File: config.mk
export PLATFORM = asap7
export DESIGN_NAME = fifo_reader
export DESIGN_NICKNAME = d
export VERILOG_FILES = /design/src/rtl/fifo_reader.sv
export SDC_FILE = /design/constraint.sdc
export NUM_CORES = 1
export LEC_CHECK = 0
export BUFFER_PORTS_ARGS = -buffer_cell BUFx2_ASAP7_75t_R
export CORE_ASPECT_RATIO = 0.5
export CORE_MARGIN = 0.5
export CORE_UTILIZATION = 35
export CORNER = BC
export DETAILED_ROUTE_END_ITERATION = 8
export MAX_ROUTING_LAYER = M5
export PLACE_DENSITY = 0.59
export SLEW_MARGIN = 20
export SYNTH_ARGS = -nofsm -noshare
export SYNTH_HDL_FRONTEND = slang
export SYNTH_SLANG_ARGS = --single-unit
File: constraint.sdc
# times in ps, capacitances in fF
create_clock -name CLK -period 240 [get_ports CLK]
set_input_delay 48 -clock CLK [delete_from_list [all_inputs] [get_ports CLK]]
set_output_delay 48 -clock CLK [all_outputs]
set_load 5 [all_outputs]
File: src/rtl/fifo_reader.sv
// rtl/fifo_reader.sv - FIFO drain controller: pops words and streams them out lane by lane (optional txPar via FIFO_READER_PARITY_EN)
module fifo_reader #(
  parameter int DATA_W    = 32,
  parameter int LANE_W    = 8,
  parameter bit MSB_FIRST = 1'b1
) (
  input  logic              CLK,
  input  logic              rst,
  input  logic              EN,
  input  logic              EMPTY,
  input  logic [DATA_W-1:0] dataOut,
  output logic              RD,
  output logic [LANE_W-1:0] txData,
  output logic              txValid,
  input  logic              txReady,
  output logic              txLast,
  output logic              busy,
  output logic [15:0]       wordCount
`ifdef FIFO_READER_PARITY_EN
  ,
  output logic              txPar
`endif
);

  localparam int LANES = DATA_W / LANE_W;
  localparam int IDX_W = (LANES > 1) ? $clog2(LANES) : 1;

  typedef enum logic [1:0] {
    IDLE = 2'd0,
    REQ  = 2'd1,
    WAIT = 2'd2,
    SEND = 2'd3
  } state_t;

  state_t             state;
  state_t             state_nxt;
  logic [DATA_W-1:0]  shreg;
  logic [IDX_W-1:0]   lane_idx;
  logic [15:0]        word_cnt;
  logic [LANE_W-1:0]  lane_sel;
  logic               lane_last;
  logic               fetch;
  logic               accept;

  assign lane_last = (lane_idx == IDX_W'(LANES - 1));
  assign fetch     = (state == IDLE) && EN && !EMPTY;
  assign accept    = (state == SEND) && txReady;

  // State register; reset drops straight back to IDLE, discarding any word in flight
  always_ff @(posedge CLK or negedge rst) begin
    if (!rst) begin
      state <= IDLE;
    end else begin
      state <= state_nxt;
    end
  end

  // Next state: EN/EMPTY only matter in IDLE, once committed a word always completes
  always_comb begin
    state_nxt = state;
    case (state)
      IDLE:    if (fetch) state_nxt = REQ;
      REQ:     state_nxt = WAIT;
      WAIT:    state_nxt = SEND;
      SEND:    if (txReady && lane_last) state_nxt = IDLE;
      default: state_nxt = IDLE;
    endcase
  end

  // Read strobe, word capture, lane stepping and completed-word counter
  always_ff @(posedge CLK or negedge rst) begin
    if (!rst) begin
      RD       <= 1'b0;
      shreg    <= '0;
      lane_idx <= '0;
      word_cnt <= '0;
    end else begin
      RD <= fetch;
      if (state == WAIT) begin
        shreg    <= dataOut;
        lane_idx <= '0;
      end else if (accept) begin
        if (lane_last) begin
          lane_idx <= '0;
          word_cnt <= word_cnt + 16'd1;
        end else begin
          lane_idx <= lane_idx + IDX_W'(1);
        end
      end
    end
  end

  // Lane multiplexer; lane 0 is the top slice when MSB_FIRST, else the bottom slice
  always_comb begin
    lane_sel = '0;
    for (int i = 0; i < LANES; i++) begin
      if (lane_idx == IDX_W'(i)) begin
        if (MSB_FIRST) begin
          lane_sel = shreg[DATA_W-1-i*LANE_W -: LANE_W];
        end else begin
          lane_sel = shreg[i*LANE_W +: LANE_W];
        end
      end
    end
  end

  assign txValid   = (state == SEND);
  assign txData    = txValid ? lane_sel : '0;
  assign txLast    = txValid && lane_last;
  assign busy      = (state != IDLE);
  assign wordCount = word_cnt;

`ifdef FIFO_READER_PARITY_EN
  assign txPar = ^txData;
`endif

endmodule

---- Yosys cells after proc, flatten, opt, wreduce, memory -nomap -nowiden ----
Cells that the tools add are included.
storage, ports and cells
  ROM bits ................................ 0
  output and inout bits ................... 28
  memory bits (writable) .................. 0
  latch bits .............................. 0
  input bits .............................. 37
  logic and storage cells ................. 39
  flip-flop bits (word level) ............. 53
  memories kept ........................... 0
operators by class
  equality and inequality tests ........... 8
  divide/modulo/power cells ............... 0
  multiplexer cells ....................... 11
  reductions and logical operators ........ 12
  $mul .................................... 0
  $lt $le $gt $ge ......................... 0
  bitwise operators ....................... 1
  $add $sub $neg .......................... 2
  shifts and indexed selects .............. 0
operator list
  cell                                                 number
  2-to-1 mux 8 bit                                     5
  adder 16 x 1 -> 16 bit, second input constant        1
  2-to-1 mux 2 bit                                     5
  equality test 2 bit, second input constant           4
  one-hot mux 2 bit (4 select lines)                   1
  logical AND 1 bit                                    5
  equality test 2 x 1 -> 1 bit, second input constant  2
  logical NOT 2 bit                                    2
  nonzero test 2 bit                                   2
  AND reduction 3 bit                                  1
  adder 2 x 1 -> 2 bit, second input constant          1
  != test 2 x 1 -> 1 bit, second input constant        1
  != test 2 bit, second input constant                 1
  AND reduction 2 bit                                  1
  logical NOT 1 bit                                    1
  inverter 1 bit                                       1

---- Logic depth before layout (Yosys ltp) ----
Gate-level depths: netlist (run 1).
  depth in word-level cells ............... 6
  gate-level depth with buffers ........... 6
  depth with buffers taken out ............ 4

---- Least setup slack after synthesis (run 1) ----
Ideal clock, no wire load.
  path type ............................... reg2reg
  start point ............................. reg state[1]
  end point ............................... reg word_cnt[12], in the netlist wordCount[12]
  data arrival time ....................... 190.5 ps
  setup slack ............................. 33.9 ps
  setup time .............................. 15.6 ps
  period minus slack after synthesis ...... 206.1 ps
  cell stages (with the launch flop) ...... 6
  path buffers ............................ 1
  data required time ...................... 224.4 ps
  cells stage by stage .................... DFFASRHQNx1 > OR4x2 > OR5x1 > BUFx3 > OR5x1 > XNOR2x1
between the ends
  cells in the longest elaborated chain, start to end .. 3
  elaborated cells between the ends (all ways) .. 5
  classes of those cells .................. eq/ne: 2; bitwise: 1; reduce/logical: 2
RTL lines
  what                                                        RTL line  text
  from (decl)                                                 35        state_t state;
  from (signal assigned)                                      54        state <= state_nxt;
  equality test 2 bit (on tied branches)                      47, 79
  logical AND 1 bit / inverter 1 bit (equally long branches)  -
  AND reduction 3 bit (no line) (*)                           -
  to (signal assigned)                                        85        word_cnt <= word_cnt + 16'd1;
  to (decl)                                                   39        logic [15:0] word_cnt;
Every way passes the cells marked *; elsewhere a longest branch is shown, timed or not.
A chain may end at the register's enable or synchronous reset.

---- Worst setup path in the final report (run 1) ----
  start point ............................. reg lane_idx[1]
  end point ............................... out txData[6]
between the ends
  cells in the longest elaborated chain, start to end .. 6
  elaborated cells between the ends (all ways) .. 9
  classes of those cells .................. eq/ne: 3; mux: 5; reduce/logical: 1
RTL lines
  what                            RTL line  text
  from (decl)                     38        logic [IDX_W-1:0] lane_idx;
  from (signal assigned)          87        lane_idx <= lane_idx + IDX_W'(1);
  logical NOT 2 bit               97        if (lane_idx == IDX_W'(i)) begin
  2-to-1 mux 8 bit (3 in series)  97
  2-to-1 mux 8 bit (*)            97
  2-to-1 mux 8 bit (*)            108       assign txData = txValid ? lane_sel : '0;
  to (decl)                       13        output logic [LANE_W-1:0] txData,
Marked as above.

==> metrics.md, run 1 <==
| Metric | Value |
|---|---|
| Global-route wire length before repair | `1210 um` |
| Max-cap violations | `0` |
| Seq cells post-synth | `53` |
| Core area | `107 sq um` |
| Power Density | `37300 nW/um^2` |
| Final Hold Fails | `0` |
| Netlist cell types | `24` |
| Via-to-Cell Ratio | `6.37` |
| Avg Inst Size Synth | `0.155 sq um` |
| Reg2reg end | `wordCount[12]` |
| Setup Slack @ Placement | `24.2 ps` |
| Syn. warnings | `1` |
| Clock Latency Late Sink | `44 ps` |
| Nets | `400` |
| Top cells by count, synth | `DFFASRHQNx1 (53), AO21x1 (44), NOR2x1 (35)` |
| Diode count | `0` |
| Starting Density | `0.354` |
| Crit end category | `primary output` |
| CP endpoint | `txData[6]` |
| Die height | `8.34 um` |
| Post-synthesis adder-cell area fraction | `0` |
| Die Wd | `15.7 um` |
| Share of cells above drive strength 1 | `0.322` |
| Normalized max-slew margin | `0.594` |
| DIE AREA | `131 sq um` |
| Top_reg_cell synth | `DFFASRHQNx1` |
| Worst clock skew | `2.74 ps` |
| CTS Root Cell | `BUFx4` |
| Largest net degree at the start of global routing | `64` |
| XOR/XNOR share of the synthesized area | `0.0610` |
| # clock sinks | `53` |
| Peak VDD IR | `11.1 mV` |
| DRT Pass-1 Iters | `4` |
| Vias | `2658` |
| Final Power | `0.00177 W` |
| Arrival @ worst endpoint | `195 ps` |
| M2 Wirelength | `297 um` |
| Most frequent CP cell | `BUFx3` |
| Worst R2R Start | `lane_idx[1]` |
| Result of the run | `finished with violations` |
| CP Cell Sequence | `BUFx3 -> AND2x2 -> AO21x1 -> AO221x1 -> AOI21x1 -> BUFx3` |
| Sequential area share after synthesis | `0.532` |
| Simple-gate portion of the synthesized area | `0.184` |
| Worst-case clock buffer depth | `2` |
| Complex-gate fraction of the synthesized area | `0.166` |
| CP startpoint kind | `flip-flop` |
| CP max stage cell | `DFFASRHQNx1` |
| Failing checks | `setup timing` |
| Post-route cell area | `47.6 sq um` |
| Final ANT Viol Nets | `0` |
| Placed Area | `45.9 sq um` |
| Initial DRC count | `72` |
| Final setup margin | `-2.63 ps` |
| M4 WL | `65 um` |
| Period utilisation layout | `1.01` |
| Final setup fails | `7` |
| FILL cells | `563` |
| Routed wl M3 | `350 um` |
| Crit-path max cell delay | `45 ps` |
| Vias in the first global route | `2574` |
| Critical Path RT | `192 ps` |
| Top cell type's share of synthesized area | `0.532` |
| Pleak | `22.4 nW` |
| Residual DRC | `0` |
| WL final | `747 um` |
| Final HPWL DP | `553 um` |
| Max FO, Critical Path | `8` |
| Count leader, synth | `DFFASRHQNx1` |
| Placer congestion estimate | `0.590` |
| Worst-Margin Slew | `130 ps` |
| Biggest area consumer among synthesized cells | `DFFASRHQNx1` |
| Ports | `65` |
| Fin util | `0.446` |
| TritonCTS Buffers | `5` |
| Final min period | `243 ps` |
| Fmax | `4.12 GHz` |
| Hold Crit Class | `in2reg` |
| Setup Crit Path Kind | `reg2out` |
| Post-synth ARST share | `1.00` |
| CTS clk-pin slew, worst paths | `22 ps` |
| PortBufs | `64` |
| Top post-synthesis cells by area | `DFFASRHQNx1 (53%), AO21x1 (10%), NOR2x1 (8.1%)` |
| Row Count | `27` |
| Top delay family on crit path | `compound AO/OA/AOI/OAI gates` |
| WL per Instance | `1.79 um` |
| Crit path depth | `6` |
| CTS tree | `built` |
| Htree depth | `2` |
| Grt total ovfl | `0` |
| Internal reg-to-reg setup slack | `7 ps` |
| Syn-to-layout area delta | `26.0%` |
| Synth Instances | `243` |
| RSZ-0062 raised after global routing | `yes` |
| Largest family of logic cells by synthesized area | `simple AND/OR/NAND/NOR gates` |
| WP buf/inv | `2` |
| Max Slew Vio Count | `0` |
| Crit. Startpoint | `lane_idx[1]` |
| R2R depth | `6` |
| Total global-route track usage | `0.0943` |
| Synthesized area | `37.7 sq um` |
## how the worst min path moves through the flow
stage / depth (start not counted) / slack (ps) / from / end
CTS: 2 / 13 / dataOut[11] / shreg[11]
detailed placement: 2 / 46 / wordCount[14] / wordCount[14]
floorplan: 0 / 31 / rst / RD
global placement: 2 / 46 / wordCount[8] / wordCount[8]
global route: 2 / 12 / dataOut[9] / shreg[9]
finish: 2 / 14 / dataOut[9] / shreg[9]
## kinds of logic (layout without fill, tap and decap cells)
group | after synthesis | count (layout)
AND/OR/NAND/NOR | 74 | 74
AO/OA/AOI/OAI | 63 | 63
flip-flops | 53 | 53
buffers and inverters | 38 | 106
XOR/XNOR | 14 | 14
other | 1 | 53
## registers in the layout, indices dropped and copies added (netlist names)
name       count
state          2
wordCount     16
shreg         32
RD             1
lane_idx       2
## cell usage in the layout, fill, tap and decap left out, drive strengths merged
| cell type | count |
|---|---|
| BUF | 79 |
| DFFASRHQN | 53 |
| TIEHI | 53 |
| AO21 | 44 |
| NOR2 | 35 |
| INV | 27 |
| XNOR2 | 14 |
| AND2 | 12 |
| OR4 | 10 |
| AO221 | 8 |
| AOI21 | 8 |
| OR3 | 8 |
| NAND2 | 3 |
| OR5 | 3 |
| OA21 | 2 |
| AND4 | 2 |
| OR2 | 1 |
| AO32 | 1 |
## metal layers
layer  share of wire  track usage  up-vias
M7                 0            -        -
M6                 0            -        0
M5             0.044       0.0229        0
M4             0.087       0.0265       46
M3              0.47        0.141      166
M2              0.40        0.166     1453
M1                 -            -      993
## where the power goes
group | internal (W) | switching (W)
Combinational | 0.000470 | 0.000502
Sequential | 0.000500 | 0.000116
Clock | 0.0000809 | 0.000106
Total | 0.00105 | 0.000724
## timing repair
action                                  4_1_cts  5_1_grt
gates resized for setup                      12        7
endpoints found under the setup margin        8        9
pin swaps                                     1        1
setup buffers                                 2        1
hold buffers                                  0        0
## stage by stage
step,cells,TNS [ps],hold slack [ps]
6_report,417,-9.96,14.0
5_1_grt,417,-64.8,12.1
4_1_cts,416,-23.7,13.3
3_5_place_dp,407,0,45.5
3_3_place_gp,407,0,46.4
2_1_floorplan,295,0,31.1
## cell type report
| type | instances | area [sq um] | area share |
|---|---|---|---|
| flip-flops and latches | 53 | 20.1 | 0.422 |
| clock buffers | 6 | 0.744 | 0.0156 |
| well taps | 54 | 1.57 | 0.0331 |
| repair buffers | 73 | 5.88 | 0.124 |
| clock inverters | 1 | 0.0729 | 0.00153 |
| inverters | 26 | 1.17 | 0.0245 |
| multi-input cells | 151 | 15.7 | 0.331 |
| tie cells | 53 | 2.32 | 0.0487 |
Power figures use the tool's default switching activity.
==> inputs of run 2 (changes only) <==
==> constraint.sdc (replaced) <==
# times in ps, capacitances in fF
create_clock -name CLK -period 227 [get_ports CLK]
set_input_delay 45.4 -clock CLK [delete_from_list [all_inputs] [get_ports CLK]]
set_output_delay 45.4 -clock CLK [all_outputs]
set_load 5 [all_outputs]
==> run 2 against run 1 <==
  * Register-to-register slack got worse by 2 ps
  * Combinational power increased by 4%
  * First-iteration DRC count decreased by 17%
  * Setup slack got worse by 18 ps
  * Cell area decreased by 0.21%
  * Non-clock buffer count increased by 4
  * Wire length increased by 0.54%
  * Count of clock-buffer cells in the layout increased by 1
  * Cell count increased by 0.96%
  * Sequential share of layout area increased by 0.091 points
  * The flow still finishes with violations (setup timing)
  * Clock skew increased by 0.089 ps
  * Critical endpoint unchanged
==> metrics.md, run 2 (synthesized netlist as in run 1, its figures left out) <==
| Metric | Value |
|---|---|
| Normalized max-slew margin | `0.703 (+0.109)` |
| Fin util | `0.445 (-0.000957)` |
| Final min period | `248 ps` |
| Final setup margin | `-20.7 ps (-18.1 ps)` |
| Peak VDD IR | `10.8 mV (-3.0%)` |
| DIE AREA | `131 sq um (unchanged)` |
| Setup TNS | `-156 ps (-146 ps)` |
| Pleak | `22.2 nW (-0.98%)` |
| Most flop-heavy register | `shreg` |
| Row Count | `27 (unchanged)` |
| CTS clk-pin slew, worst paths | `21 ps (about the same)` |
| RSZ-0062 raised after global routing | `yes` |
| Placer congestion estimate | `0.582 (-1.2%)` |
| Critical Path RT | `182 ps (-10 ps)` |
| Max reg flops | `32 (unchanged)` |
| Non-Filler Instances | `421 (+0.96%)` |
| Die Wd | `15.7 um (unchanged)` |
| Htree depth | `2 (unchanged)` |
| Syn-to-layout area delta | `25.8%` |
| Final HPWL DP | `566 um (+2.3%)` |
| Ports | `65 (unchanged)` |
| Residual DRC | `0 (unchanged)` |
| Total global-route track usage | `0.0942 (about the same)` |
| Grt total ovfl | `0 (unchanged)` |
| Starting Density | `0.354 (unchanged)` |
| Setup Crit Path Kind | `reg2out` |
| TritonCTS Buffers | `5 (unchanged)` |
| Max FO, Critical Path | `5 (-3)` |
| Via-to-Cell Ratio | `6.29 (-1.2%)` |
| CTS tree | `built` |
| Final ANT Viol Nets | `0 (unchanged)` |
| Arrival @ worst endpoint | `202 ps (+8 ps)` |
| Failing checks | `setup timing` |
| Max-cap violations | `0 (unchanged)` |
| Vias in the first global route | `2583 (+0.35%)` |
| Max Slew Vio Count | `0 (unchanged)` |
| Hold buffers post-CTS | `0 (unchanged)` |
| Global-route wire length before repair | `1200 um (-0.99%)` |
| Final setup fails | `8 (+1)` |
| Crit end category | `primary output` |
| # clock sinks | `53 (unchanged)` |
| Core area | `107 sq um (unchanged)` |
| Largest net degree at the start of global routing | `34 (-47%)` |
| Clock Latency Late Sink | `44 ps (about the same)` |
| CP startpoint kind | `flip-flop` |
| Hold Crit Class | `in2reg` |
| WL per Instance | `1.78 um (-0.42%)` |
| PortBufs | `64 (unchanged)` |
| Fmax | `4.04 GHz` |
| Power Density | `38900 nW/um^2 (+4.2%)` |
| Vias | `2650 (-0.30%)` |
| Commonest non-fill, non-tap cell in the layout | `BUFx2` |
| Period utilisation layout | `1.09` |
| Initial DRC count | `60 (-17%)` |
| Diode count | `0 (unchanged)` |
| Most frequent cells in the layout | `BUFx2 (56), DFFASRHQNx1 (53), TIEHIx1 (53), AO21x1 (44), NOR2x1 (35)` |
| Share of cells above drive strength 1 | `0.324 (+0.00194)` |
| Die height | `8.34 um (unchanged)` |
| DRT Pass-1 Iters | `4 (unchanged)` |
| CTS Root Cell | `BUFx4` |
| Worst clock skew | `2.83 ps (+0.0891 ps)` |
| FILL cells | `565 (+0.36%)` |
| WL final | `751 um (+0.54%)` |
| Final Hold Fails | `0 (unchanged)` |
| Nets | `404 (+1.0%)` |
| Result of the run | `finished with violations` |
| Worst-case clock buffer depth | `2 (unchanged)` |
| Placed insts | `410 (+0.74%)` |
| Worst-Margin Slew | `95.1 ps (-34.7 ps)` |
run 2: cell type report:
| class | instances | area [sq um] | area share |
|---|---|---|---|
| flip-flops and latches | 53 | 20.1 | 0.423 |
| multi-input cells | 151 | 15.6 | 0.328 |
| repair buffers | 77 | 5.99 | 0.126 |
| tie cells | 53 | 2.32 | 0.0488 |
| well taps | 54 | 1.57 | 0.0332 |
| inverters | 26 | 1.15 | 0.0243 |
| clock buffers | 7 | 0.758 | 0.0160 |
run 2: metrics by stage:
stage	hold WS, ps	total power, W	worst slack [ps]	instance area [sq um]
after floorplan	28.5	0.00143	20.9	40.0
after global placement	46.2	0.00161	18.8	46.1
after detailed placement	47.4	0.00162	16.4	46.1
after CTS	10.9	0.00184	-20.3	47.2
after global routing	9.89	0.00191	-26.6	47.5
final	11.7	0.00185	-20.7	47.5
run 2: routing by layer:
metal  part of all wire  wire (um)  global-route usage
M4                0.072         54              0.0220
M7                    0          0                   -
M6                    0          0                   -
M5                0.045         34              0.0236
M3                 0.47        350               0.141
M2                 0.41        310               0.170
run 2: report_power, final:
part,switching [W],internal [W]
Clock,0.000107,0.0000788
Combinational,0.000523,0.000485
Sequential,0.000123,0.000529
run 2: critical path, stage by stage, from the launching register on:
cell	delay [ps]
DFFASRHQNx1	53
BUFx3	22
AND2x2	16
AO21x1	15
AO221x1	24
AOI21x1	10
BUFx3	18
run 2: final timing paths:
check / endpoint / slack (ps) / startpoint / depth (start not counted)
worst min-delay path: shreg[11] / 12 / dataOut[11] / 2
worst max register to register: wordCount[14] / 5 / lane_idx[1] / 5
min in group asynchronous: shreg[23] / 15 / rst / 1
worst min register to register: wordCount[8] / 47 / wordCount[8] / 2
max in group asynchronous: wordCount[0] / 152 / rst / 2
worst max-delay path: txData[6] / -21 / lane_idx[1] / 6
run 2: repair_timing:
action	CTS	global route
setup buffers	1	2
gates cloned	1	0
hold endpoints to repair	0	0
resized for setup	11	4
setup endpoints to repair	8	13
pin swaps	1	4
